===== config.mk =====
export PLATFORM = ihp-sg13g2
export DESIGN_NAME = fifo_rd_word_packer
export DESIGN_NICKNAME = d
export VERILOG_FILES = /design/src/rtl/fifo_rd_word_packer.sv
export SDC_FILE = /design/constraint.sdc
export NUM_CORES = 1
export LEC_CHECK = 0
export BUFFER_PORTS_ARGS = -buffer_cell sg13g2_buf_1
export CORE_MARGIN = 24
export CORE_UTILIZATION = 25
export DETAILED_ROUTE_END_ITERATION = 10
export SLEW_MARGIN = 10
export SYNTH_ARGS = -nofsm -noshare
export SYNTH_HDL_FRONTEND = slang
export SYNTH_SLANG_ARGS = --single-unit

===== constraint.sdc =====
create_clock -name R_CLK -period 3.7 [get_ports R_CLK]
set_clock_uncertainty 0.15 [all_clocks]
set_input_delay 0.74 -clock R_CLK [delete_from_list [all_inputs] [get_ports R_CLK]]
set_output_delay 0.74 -clock R_CLK [all_outputs]
set_load 0.02 [all_outputs]

===== src/rtl/fifo_rd_word_packer.sv =====
// Pops entries from an async FIFO read port and packs PACK_RATIO of them (lane 0 in the LSBs) into one output word.
// Latency: the word becomes visible on the edge that pops its last entry; sustained rate is one entry per cycle.
// Backpressure: a full accumulator plus a held output word stops popping; FLUSH emits a partial word once the slot frees.
module fifo_rd_word_packer #(
    parameter int DATA_WIDTH = 8,
    parameter int PACK_RATIO = 4,
    localparam int OUT_WIDTH = DATA_WIDTH * PACK_RATIO,
    localparam int CNT_WIDTH = $clog2(PACK_RATIO + 1)
) (
    input  logic                  R_CLK,
    input  logic                  R_RST_N,
    input  logic                  R_EMPTY,
    input  logic [DATA_WIDTH-1:0] R_DATA,
    output logic                  R_INC_EN,
    input  logic                  FLUSH,
    input  logic                  OUT_READY,
    output logic                  OUT_VALID,
    output logic [OUT_WIDTH-1:0]  OUT_DATA,
    output logic [CNT_WIDTH-1:0]  OUT_BYTES
);

    localparam logic [CNT_WIDTH-1:0] LAST_LANE = CNT_WIDTH'(PACK_RATIO - 1);

    typedef logic [PACK_RATIO-1:0][DATA_WIDTH-1:0] lanes_t;

    lanes_t               lanes_q;
    lanes_t               lanes_nxt;
    logic [CNT_WIDTH-1:0] cnt_q;
    logic [CNT_WIDTH-1:0] cnt_nxt;
    logic                 flush_pend;
    logic                 slot_free;
    logic                 pop;
    logic                 complete;
    logic                 flush_req;
    logic                 load;

    assign slot_free = !OUT_VALID || OUT_READY;

    // The last lane may only be popped if the finished word can move out on the same edge.
    assign pop      = R_RST_N && !R_EMPTY && !flush_pend && !(cnt_q == LAST_LANE && !slot_free);
    assign R_INC_EN = pop;
    assign complete = pop && (cnt_q == LAST_LANE);
    assign cnt_nxt  = cnt_q + CNT_WIDTH'(pop);

    // cnt_nxt includes a coincident pop, so a FLUSH on an empty accumulator with no pop is dropped.
    assign flush_req = flush_pend || (FLUSH && (cnt_nxt != '0));
    assign load      = complete || (flush_req && slot_free);

    always_comb begin
        lanes_nxt = lanes_q;
        for (int i = 0; i < PACK_RATIO; i++) begin
            if (pop && cnt_q == CNT_WIDTH'(i)) begin
                lanes_nxt[i] = R_DATA;
            end
        end
    end

    always_ff @(posedge R_CLK) begin
        if (!R_RST_N) begin
            lanes_q    <= '0;
            cnt_q      <= '0;
            flush_pend <= 1'b0;
            OUT_VALID  <= 1'b0;
            OUT_DATA   <= '0;
            OUT_BYTES  <= '0;
        end else if (load) begin
            // Unused lanes are already zero because the accumulator is cleared on every load.
            OUT_VALID  <= 1'b1;
            OUT_DATA   <= lanes_nxt;
            OUT_BYTES  <= cnt_nxt;
            lanes_q    <= '0;
            cnt_q      <= '0;
            flush_pend <= 1'b0;
        end else begin
            if (OUT_READY) begin
                OUT_VALID <= 1'b0;
            end
            lanes_q <= lanes_nxt;
            cnt_q   <= cnt_nxt;
            if (flush_req) begin
                flush_pend <= 1'b1;
            end
        end
    end

endmodule


## Yosys cells after proc, flatten, opt, wreduce, memory -nomap -nowiden

Index checks and enable logic that the tools add are counted.
Widths: inputs -> output; s select.

| storage, ports and cells | value |
|---|---|
| flip-flop bits (word level) | 72 |
| bits of input ports | 13 |
| output and inout bits | 37 |
| word-level logic and storage cells | 42 |

| cells by class | value |
|---|---|
| add/subtract/negate cells | 1 |
| eq/ne operators | 3 |
| multiplexer cells | 6 |
| bitwise operators | 1 |
| reductions and logical operators | 22 |

Operators by type and width:

| cell | count |
|---|---|
| $mux 8 | 4 |
| $logic_and 1x1->1 | 10 |
| $eq 3x2->1 const B | 2 |
| $logic_not 1->1 | 5 |
| $add 3x1->3 | 1 |
| $eq 3x1->1 const B | 1 |
| $logic_not 3->1 | 1 |
| $logic_or 1x1->1 | 3 |
| $reduce_bool 3->1 | 1 |
| $mux 1 | 2 |
| $reduce_bool 2->1 | 1 |
| $reduce_or 2->1 | 1 |
| $not 1->1 | 1 |

## Depth between registers and ports, before layout

Gate-level depths: netlist of the first run.

| depth | value |
|---|---|
| word-level depth | 13 |
| gate-level depth with buffers | 9 |
| depth with buffers taken out | 5 |

## Least setup slack after synthesis of the first run

No wires, ideal clock.

| timing | value |
|---|---|
| path type | input port to output port |
| from | input R_EMPTY |
| to | output R_INC_EN |
| arrival time | 1.182 ns |
| data required time | 2.810 ns |
| setup slack | 1.628 ns |
| cell stages on the path | 3 |
| path buffers | 0 |
| cells stage by stage | nand2b_2 > nor2_1 > and2_1 |

| on the way | value |
|---|---|
| cells in the longest elaborated chain, start to end | 4 |

RTL lines:

| element | line | text |
|---|---|---|
| from (decl) | 12 | `input logic R_EMPTY,` |
| $logic_not 1->1 | 40 | `assign pop = R_RST_N && !R_EMPTY && !flush_pend && !(cnt_q == LAST_LANE && !slot_free);` |
| $logic_and 1x1->1 (3 in series) | 40 |  |
| to (decl) | 14 | `output logic R_INC_EN,` |

No other way between the ends.

## Worst setup path after layout of the first run

| timing | value |
|---|---|
| from | input R_RST_N |
| to | output R_INC_EN |

| on the way | value |
|---|---|
| cells in the longest elaborated chain, start to end | 3 |

RTL lines:

| element | line | text |
|---|---|---|
| from (decl) | 11 | `input logic R_RST_N,` |
| $logic_and 1x1->1 (3 in series) | 40 |  |

No other way between the ends.

==> metrics.csv, run 1 <==
metric,value,unit
first-pass GRT wire length,18.1,mm
r2r startpoint,cnt_q[2],
CTS H-tree depth,4,
initial DRC count,114,
Hold Path End,lanes_q[25],
share of the synthesized area in the top cell type,0.573,
Worst-Skew Late Latency,0.30,ns
Yosys cell types,29,
die area,0.0420,mm²
Final min period,2.46,ns
Avg WL per Cell,27.0,µm
Vias/cell,5.31,
diodes inserted,0,
Total Routed Length,11.7,mm
Min-Delay Path Class,flop to flop,
mapped cell area,0.00616,mm²
unrepaired setup endpoints after global routing,false,
CP Max Fanout,8,
period utilization,0.664,
Cell Pwr Density,281,mW/mm²
crit path kind,input port to output pin,
WL Metal4,92,µm
TritonRoute pass-1 iters,4,
CTS tree,built,
post-route insts no fill,433,
Tap Count,0,
final setup fails,0,
Vias,2300,
total setup buffers inserted after CTS,0,
largest area contributor in the netlist,dfrbpq_1,
grt ovf,0,
R2R depth,9,
worst-margin pin slew,0.285,ns
status,finished with violations,
setup TNS,0,ns
TritonCTS Buffers,17,
vias in the first global route,2640,
Metal3 wire length,5.67,mm
Final #Nets,440,
starting density of the core,0.260,
CP arrival,1.57,ns
placed cell count,408,
Placement Rows,40,
Seq cells post-synth,72,
CTS sink count,72,
Die Wd,205,µm
Area Overhead vs Synth,24.1,%
"CTS clk-pin slew, worst paths",0.03,ns
r2r setup slk,1.73,ns
worst vdd ir,2.24,mV
FF-to-FF End,OUT_DATA[14],
gr usage total,0.0401,
crit start category,input port,
final instance area,0.00764,mm²
core box area,0.0237,mm²
Mapped Avg Cell Area,21.8,µm²
HPWL after detailed placement,8.99,mm
initial antenna violation count,0,
failing checks,max-fanout violations,
routed length on Metal2,5.94,mm
Final Util,0.323,
crit end category,output pin,
largest net degree at the start of global routing,17,
Die Y,205,µm
Max-Cap Viols,0,
antenna-violating nets left,0,
cell leakage power,1040,nW
Worst Hold Depth,1,
fmax,0.407,GHz
Root Buffer,buf_8,
share of cells above drive strength 1,0.0647,
number of synthesis warnings,1,
Final Max Tran Viols,0,
Placement Cell Area,0.00685,mm²
I/O pin cnt,50,
Port-buffer cells,49,
Pwr Total,2.15,mW
CTS max path bufs,2,
"Seq/Total Area, Yosys",0.573,
ranking of synthesized cells by area,"dfrbpq_1 (57%), mux2_1 (14%), and2_1 (8.7%)",
Remaining DRCs,0,
cts hold-fix bufs,0,
final hold violation count,0,
Synth Instances,283,
GP Congestion,0.499,
Resize count post-CTS,0,
worst min-delay path startpoint,lanes_q[25],
"Data required, critical path",2.81,ns
Max-Slew Margin vs Limit,0.886,
max-fanout violation count,1,
-- cell families (layout without fill, tap and decap cells) --
group | Yosys count | count (layout) | synth area share
AO/OA/AOI/OAI | 18 | 18 | 0.0292
multiplexers | 49 | 49 | 0.144
other | 1 | 72 | 0.00118
AND/OR/NAND/NOR | 120 | 120 | 0.190
XOR/XNOR | 1 | 1 | 0.00236
flip-flops | 72 | 72 | 0.573
buffers and inverters | 22 | 101 | 0.0598
-- layout by cell type, fill, tap and decap left out --
cell      netlist  final
buf_16          2     16
a21o_2          1      1
nand2b_1        2      2
xor2_1          1      1
nand2_1         4      4
and3_1          3      3
buf_1           5     73
tiehi           1     72
nor2b_2         2      2
nor3_2          2      2
a221oi_1        2      2
nand3_1         3      3
nor3_1         26     26
buf_8           8      1
nor2_1          5      5
nand2_2         1      1
and2_1         59     59
nand3b_1        2      2
inv_1           3     11
mux2_1         49     49
or2_1           1      1
o21ai_1        15     15
or4_1           2      2
nor2b_1         2      2
nand2b_2        3      3
nor4_2          2      2
dfrbpq_1       72     72
or3_1           1      1
-- final cells by class --
class                           instances  area, µm²
Clock buffer                           17        749
Inverter                                3       16.3
Fill cell                            1527      16000
Sequential cell                        72       3530
Clock inverter                          8       43.5
Tie cell                               72        523
Timing Repair Buffer                   73        530
Multi-Input combinational cell        188       2250
-- flip-flops by register name, summed over array words and instances (netlist names) --
signal	count
OUT_DATA	32
flush_pend	1
OUT_BYTES	3
cnt_q	3
OUT_VALID	1
lanes_q	32
-- how the worst max path moves through the flow --
| stage | start | endpoint |
|---|---|---|
| final | R_RST_N | R_INC_EN |
| after global routing | R_RST_N | R_INC_EN |
| after CTS | R_RST_N | R_INC_EN |
| after detailed placement | R_RST_N | OUT_DATA[22] |
| after global placement | R_RST_N | OUT_DATA[14] |
| after floorplan | R_EMPTY | R_INC_EN |
-- cell usage after synthesis (all sizes together) --
cell	n
nand2	5
buf	19
nand2b	5
nor4	2
a21o	1
nand3b	2
or4	2
xor2	1
inv	3
nand3	3
a221oi	2
or3	1
nor2b	4
dfrbpq	72
o21ai	15
tiehi	1
or2	1
nor3	28
and2	59
and3	3
mux2	49
nor2	5
-- critical path, cell delays in order --
cell and delay (ns):
buf_1 0.06, buf_1 0.17, nand2b_2 0.16, nor2_1 0.19
and2_1 0.13, buf_1 0.12
-- routing by layer --
metal	GRT usage	part of all wire	vias to the layer above
Metal1	-	-	1242
Metal3	0.0701	0.48	16
Metal4	0	0.0079	0
Metal2	0.0925	0.51	1042
Metal5	0	0	-
-- metrics by stage --
step / setup WS, ns / hold WS, ns
finish: 1.24 / 0.123
global route: 1.16 / 0.134
CTS: 1.24 / 0.126
detailed placement: 1.12 / 0.117
global placement: 1.22 / 0.115
floorplan: 1.63 / 0.105
-- power breakdown --
group / internal [mW] / switching (mW) / total [mW]
Combinational: 0.0573 / 0.0798 / 0.137
Sequential: 1.09 / 0.00736 / 1.09
Clock: 0.652 / 0.267 / 0.920
Total: 1.79 / 0.354 / 2.15
Power figures use the tool's default switching activity.
==> inputs of run 2 (changes only) <==
Settings changed: ABC_AREA set to 1.
Clock period 3.7 ns to 2.4 ns, I/O delays scaled along.
==> metrics.csv, run 2 <==
metric,value,unit
gr usage total,0.0406,
Max-Cap Viols,0,
Vias/cell,4.69,
grt ovf,0,
CP arrival,2.12,ns
Max-Slew Margin vs Limit,0.863,
share of cells above drive strength 1,0.0404,
Top Registers,"OUT_DATA x32, lanes_q x32",
status,finished with violations,
FF/Latch Area,0.00353,mm²
diodes inserted,0,
routed length on Metal2,6.48,mm
top-count cell post-synth,nand2_1,
Filler cells,1647,
TritonRoute pass-1 iters,4,
commonest cells in the netlist,"nand2_1 (84), dfrbpq_1 (72), nor2_1 (49), inv_1 (45), nor2b_1 (40)",
Total Routed Length,11.8,mm
GP Congestion,0.483,
CTS sink count,72,
"commonest non-fill, non-tap cell in the layout",buf_1,
Final min period,2.10,ns
"Seq/Total Area, Yosys",0.565,
core box area,0.0245,mm²
total setup buffers inserted after CTS,0,
post-route insts no fill,569,
crit path kind,flop to flop,
unrepaired setup endpoints after global routing,false,
Resize count post-CTS,0,
"CTS clk-pin slew, worst paths",0.03,ns
Synth Instances,410,
ranking of synthesized cells by area,"dfrbpq_1 (57%), nand2_1 (9.8%), nor2b_1 (5.8%)",
period utilization,0.874,
crit start category,flop,
Tap Count,0,
final setup fails,0,
Remaining DRCs,0,
hold slack,0.153,ns
Yosys cell types,19,
Area Overhead vs Synth,27.1,%
Crit-path slowest cell,nand2_1,
TritonCTS Buffers,17,
Mapped Avg Cell Area,15.2,µm²
Die Wd,206,µm
largest net degree at the start of global routing,17,
fmax,0.477,GHz
HPWL after detailed placement,9.44,mm
WL Metal4,207,µm
number of synthesis warnings,1,
cell leakage power,1070,nW
Cell Pwr Density,456,mW/mm²
CTS max path bufs,2,
Seq cells post-synth,72,
Final #Nets,576,
vias in the first global route,2928,
placed cell count,544,
Min-Delay Path Class,flop to flop,
largest area contributor in the netlist,dfrbpq_1,
worst vdd ir,4.64,mV
area of the multi-input gates,0.00219,mm²
share of the synthesized area in the top cell type,0.565,
antenna-violating nets left,0,
Metal3 wire length,5.15,mm
crit end category,flop,
failing checks,max-fanout violations,
initial antenna violation count,0,
worst-margin pin slew,0.344,ns
Port-buffer cells,49,
CTS tree,built,
"commonest non-fill, non-tap cells in the layout","buf_1 (86), nand2_1 (84), dfrbpq_1 (72), tiehi (72), inv_1 (53)",
die area,0.0424,mm²
Max stage delay on crit path,0.21,ns
Die Y,206,µm
most frequent cell on the critical path,nand2_1,
main flop type after synthesis,dfrbpq_1,
cts hold-fix bufs,0,
Worst-Skew Late Latency,0.29,ns
starting density of the core,0.255,
Placement Rows,41,
initial DRC count,105,
Final Max Tran Viols,0,
"Data required, critical path",2.42,ns
I/O pin cnt,50,
mapped cell area,0.00624,mm²
setup TNS,0,ns
Avg WL per Cell,20.8,µm
critical-path cell list,inv_1 -> nor2_1 -> nand2_1 -> nand3_1 -> nand2_1 -> nor2b_1 -> nand2_1 -> nand2_1 -> nand2_1 -> nand2_1 -> nand2_2 -> inv_1 -> nand2_1 -> buf_2 -> buf_1 -> nor2_1,
CTS H-tree depth,4,
max-fanout violation count,1,
final hold violation count,0,
Vias,2667,
CP Max Fanout,8,
first-pass GRT wire length,18.7,mm
Root Buffer,buf_8,
run 2: power breakdown:
part / internal, mW / total (mW) / switching [mW]
combinational: 0.156 / 0.410 / 0.253
clock: 1.01 / 1.41 / 0.407
sequential: 1.76 / 1.79 / 0.0269
total: 2.93 / 3.61 / 0.687
run 2: cell families after synthesis:
logic type,Yosys count,synth area share
flops,72,0.565
buf+inv,71,0.0826
simple gates,232,0.301
compound gates,34,0.0494
other cells,1,0.00116
run 2: area by class of cell:
type,instances,area share
clock inverter,8,0.00549
multi-input combinational,266,0.276
timing repair buffer,88,0.0810
inverter,46,0.0318
tie,72,0.0659
clock buffer,17,0.0946
sequential,72,0.445
run 2: layer usage:
| metal | vias up | part of all wire | track usage |
|---|---|---|---|
| Metal5 | - | 0 | 0 |
| Metal4 | 0 | 0.017 | 0.000314 |
| Metal3 | 28 | 0.44 | 0.0654 |
| Metal2 | 1077 | 0.55 | 0.100 |
| Metal1 | 1562 | - | - |
run 2: worst paths after layout:
check | start | to | slack [ns] | depth (start not counted)
worst max register to register | cnt_q[1] | lanes_q[4] | 0.30 | 16
worst min-delay path | OUT_BYTES[1] | OUT_BYTES[1] | 0.15 | 2
worst max-delay path | cnt_q[1] | lanes_q[4] | 0.30 | 16
worst min register to register | OUT_BYTES[1] | OUT_BYTES[1] | 0.15 | 2
run 2: stage by stage:
| stage | setup slack [ns] | total power [mW] | instance area, µm² | util |
|---|---|---|---|---|
| floorplan | 0.425 | 2.10 | 6750 | - |
| global route | 0.117 | 3.76 | 7930 | 0.324 |
| CTS | 0.350 | 3.66 | 7930 | 0.324 |
| finish | 0.302 | 3.61 | 7930 | 0.324 |
| global placement | 0.111 | 2.22 | 7130 | 0.291 |
| detailed placement | 0.0513 | 2.23 | 7130 | 0.291 |
run 2: critical path, delay by kind of cell, from the launching register on:
family                 cells  cell delay [ns]
DFF                        1             0.19
buffers and inverters      4             0.44
and+or+nand+nor           12             1.20
==> inputs of run 3 (changes only) <==
Settings changed: BUFFER_PORTS_ARGS -buffer_cell sg13g2_buf_1 to not set, CELL_PAD_IN_SITES_DETAIL_PLACEMENT set to 0, CELL_PAD_IN_SITES_GLOBAL_PLACEMENT set to 1, DONT_BUFFER_PORTS set to 1, PLACE_DENSITY_LB_ADDON set to 0.1.
==> metrics.csv, run 3 (same netlist as run 2, synthesis figures left out) <==
metric,value,unit
status,finished with violations,
failing checks,max-fanout violations,
P_sw,685,µW
critical path's top delay family,simple AND/OR/NAND/NOR gates,
gr usage total,0.0423,
initial antenna violation count,0,
diodes inserted,0,
antenna-violating nets left,0,
Max-Slew Margin vs Limit,0.855,
final hold violation count,0,
total setup buffers inserted after CTS,0,
GP Congestion,0.487,
period utilization,0.866,
Cell Pwr Density,476,mW/mm²
max-fanout violation count,1,
die area,0.0424,mm²
Worst Slack Setup Final,0.322,ns
Pwr Total,3.58,mW
Worst-Skew Late Latency,0.29,ns
crit path kind,flop to flop,
cell-internal power,2.90,mW
Buf/Inv on CP,3,
Port-buffer cells,0,
crit start category,flop,
final setup fails,0,
setup TNS,0,ns
Min-Delay Path Class,input port to flop,
starting density of the core,0.255,
unrepaired setup endpoints after global routing,false,
switch share,0.191,
CP arrival,2.11,ns
final instance area,0.00752,mm²
TritonCTS Buffers,17,
Resize count post-CTS,0,
combinational share of power,0.083,
Placement Cell Area,0.00673,mm²
CTS tree,built,
CP Max Fanout,8,
Max-Cap Viols,0,
initial DRC count,68,
Final min period,2.08,ns
cts hold-fix bufs,0,
Placement Rows,41,
Crit-path slowest cell,dfrbpq_1,
Max stage delay on crit path,0.24,ns
HPWL after detailed placement,9.62,mm
Final Max Tran Viols,0,
largest net degree at the start of global routing,39,
Die Wd,206,µm
Top Registers,"OUT_DATA x32, lanes_q x32",
r2r setup slk,0.32,ns
"commonest non-fill, non-tap cell in the layout",nand2_1,
Root Buffer,buf_8,
most frequent cell on the critical path,nand2_1,
Avg WL per Cell,24.7,µm
worst-margin pin slew,0.364,ns
CTS sink count,72,
vias in the first global route,2805,
"commonest non-fill, non-tap cells in the layout","nand2_1 (84), dfrbpq_1 (72), tiehi (72)",
critical-path cell list,inv_1 -> nor2_1 -> nand2_1 -> nand3_1 -> nand2_1 -> nor2b_1 -> nand2_1 -> nand2_1 -> nand2_1 -> nand2_1 -> nand2_2 -> buf_1 -> buf_1 -> nand2_1 -> nor2b_1,
pre-CTS setup slack,0.0464,ns
worst vdd ir,4.32,mV
"Data required, critical path",2.43,ns
first-pass GRT wire length,19.1,mm
share of power burned in registers,0.517,
cell leakage power,1080,nW
Vias/cell,5.04,
core box area,0.0245,mm²
crit end category,flop,
Final #Nets,518,
Vias,2573,
CTS max path bufs,2,
CTS H-tree depth,4,
fmax,0.481,GHz
"CTS clk-pin slew, worst paths",0.03,ns
Die Y,206,µm
share of cells above drive strength 1,0.0509,
Tap Count,0,
clock network power share,0.400,
TritonRoute pass-1 iters,4,
Area Overhead vs Synth,20.6,%
grt ovf,0,
I/O pin cnt,50,
Total Routed Length,12.6,mm
Remaining DRCs,0,
run 3: cell types whose count changed in the layout (fill, tap and decap cells not counted), sizes merged:
cell and change:
buf -58
run 3: final cells by class:
class / instances / area (µm²)
multi-input cells: 266 / 2190
flip-flops and latches: 72 / 3530
clock buffers: 17 / 749
clock inverters: 8 / 43.5
inverters: 46 / 252
tie cells: 72 / 523
fillers: 1683 / 17000
repair buffers: 30 / 238
run 3: layer usage:
layer	routed length [µm]	vias to the layer above	track usage	part of all wire
Metal5	0	-	0	0
Metal4	42	0	0	0.0033
Metal3	6190	6	0.0773	0.49
Metal1	-	1444	-	-
Metal2	6370	1123	0.0930	0.51
run 3: final timing paths:
| check | startpoint | end | cells past startpoint |
|---|---|---|---|
| worst min-delay path | R_RST_N | OUT_DATA[1] | 2 |
| worst max-delay path | OUT_VALID | OUT_DATA[2] | 15 |
| worst min register to register | lanes_q[18] | lanes_q[18] | 2 |
| worst max register to register | OUT_VALID | OUT_DATA[2] | 15 |
run 3: worst register-to-register path: stages (launching register included):
cell      delay, ns
dfrbpq_1       0.24
inv_1          0.05
nor2_1         0.10
nand2_1        0.11
nand3_1        0.11
nand2_1        0.11
nor2b_1        0.09
nand2_1        0.04
nand2_1        0.05
nand2_1        0.06
nand2_1        0.13
nand2_2        0.11
buf_1          0.21
buf_1          0.22
nand2_1        0.11
nor2b_1        0.09
run 3: metrics by stage:
stage          cells  hold slack [ns]  utilization
3_5_place_dp     486            0.178        0.275
2_1_floorplan    481            0.153            -
3_3_place_gp     486            0.176        0.275
5_1_grt          511            0.127        0.307
4_1_cts          511            0.123        0.307
6_report         511            0.131        0.307
run 3: power by group through the flow:
stage               Combinational (mW)  Sequential (mW)  Clock (mW)
floorplan                        0.255             1.85           0
global placement                 0.307             1.88           0
detailed placement               0.305             1.88           0
CTS                              0.307             1.86        1.47
global route                     0.351             1.87        1.52
finish                           0.298             1.85        1.43
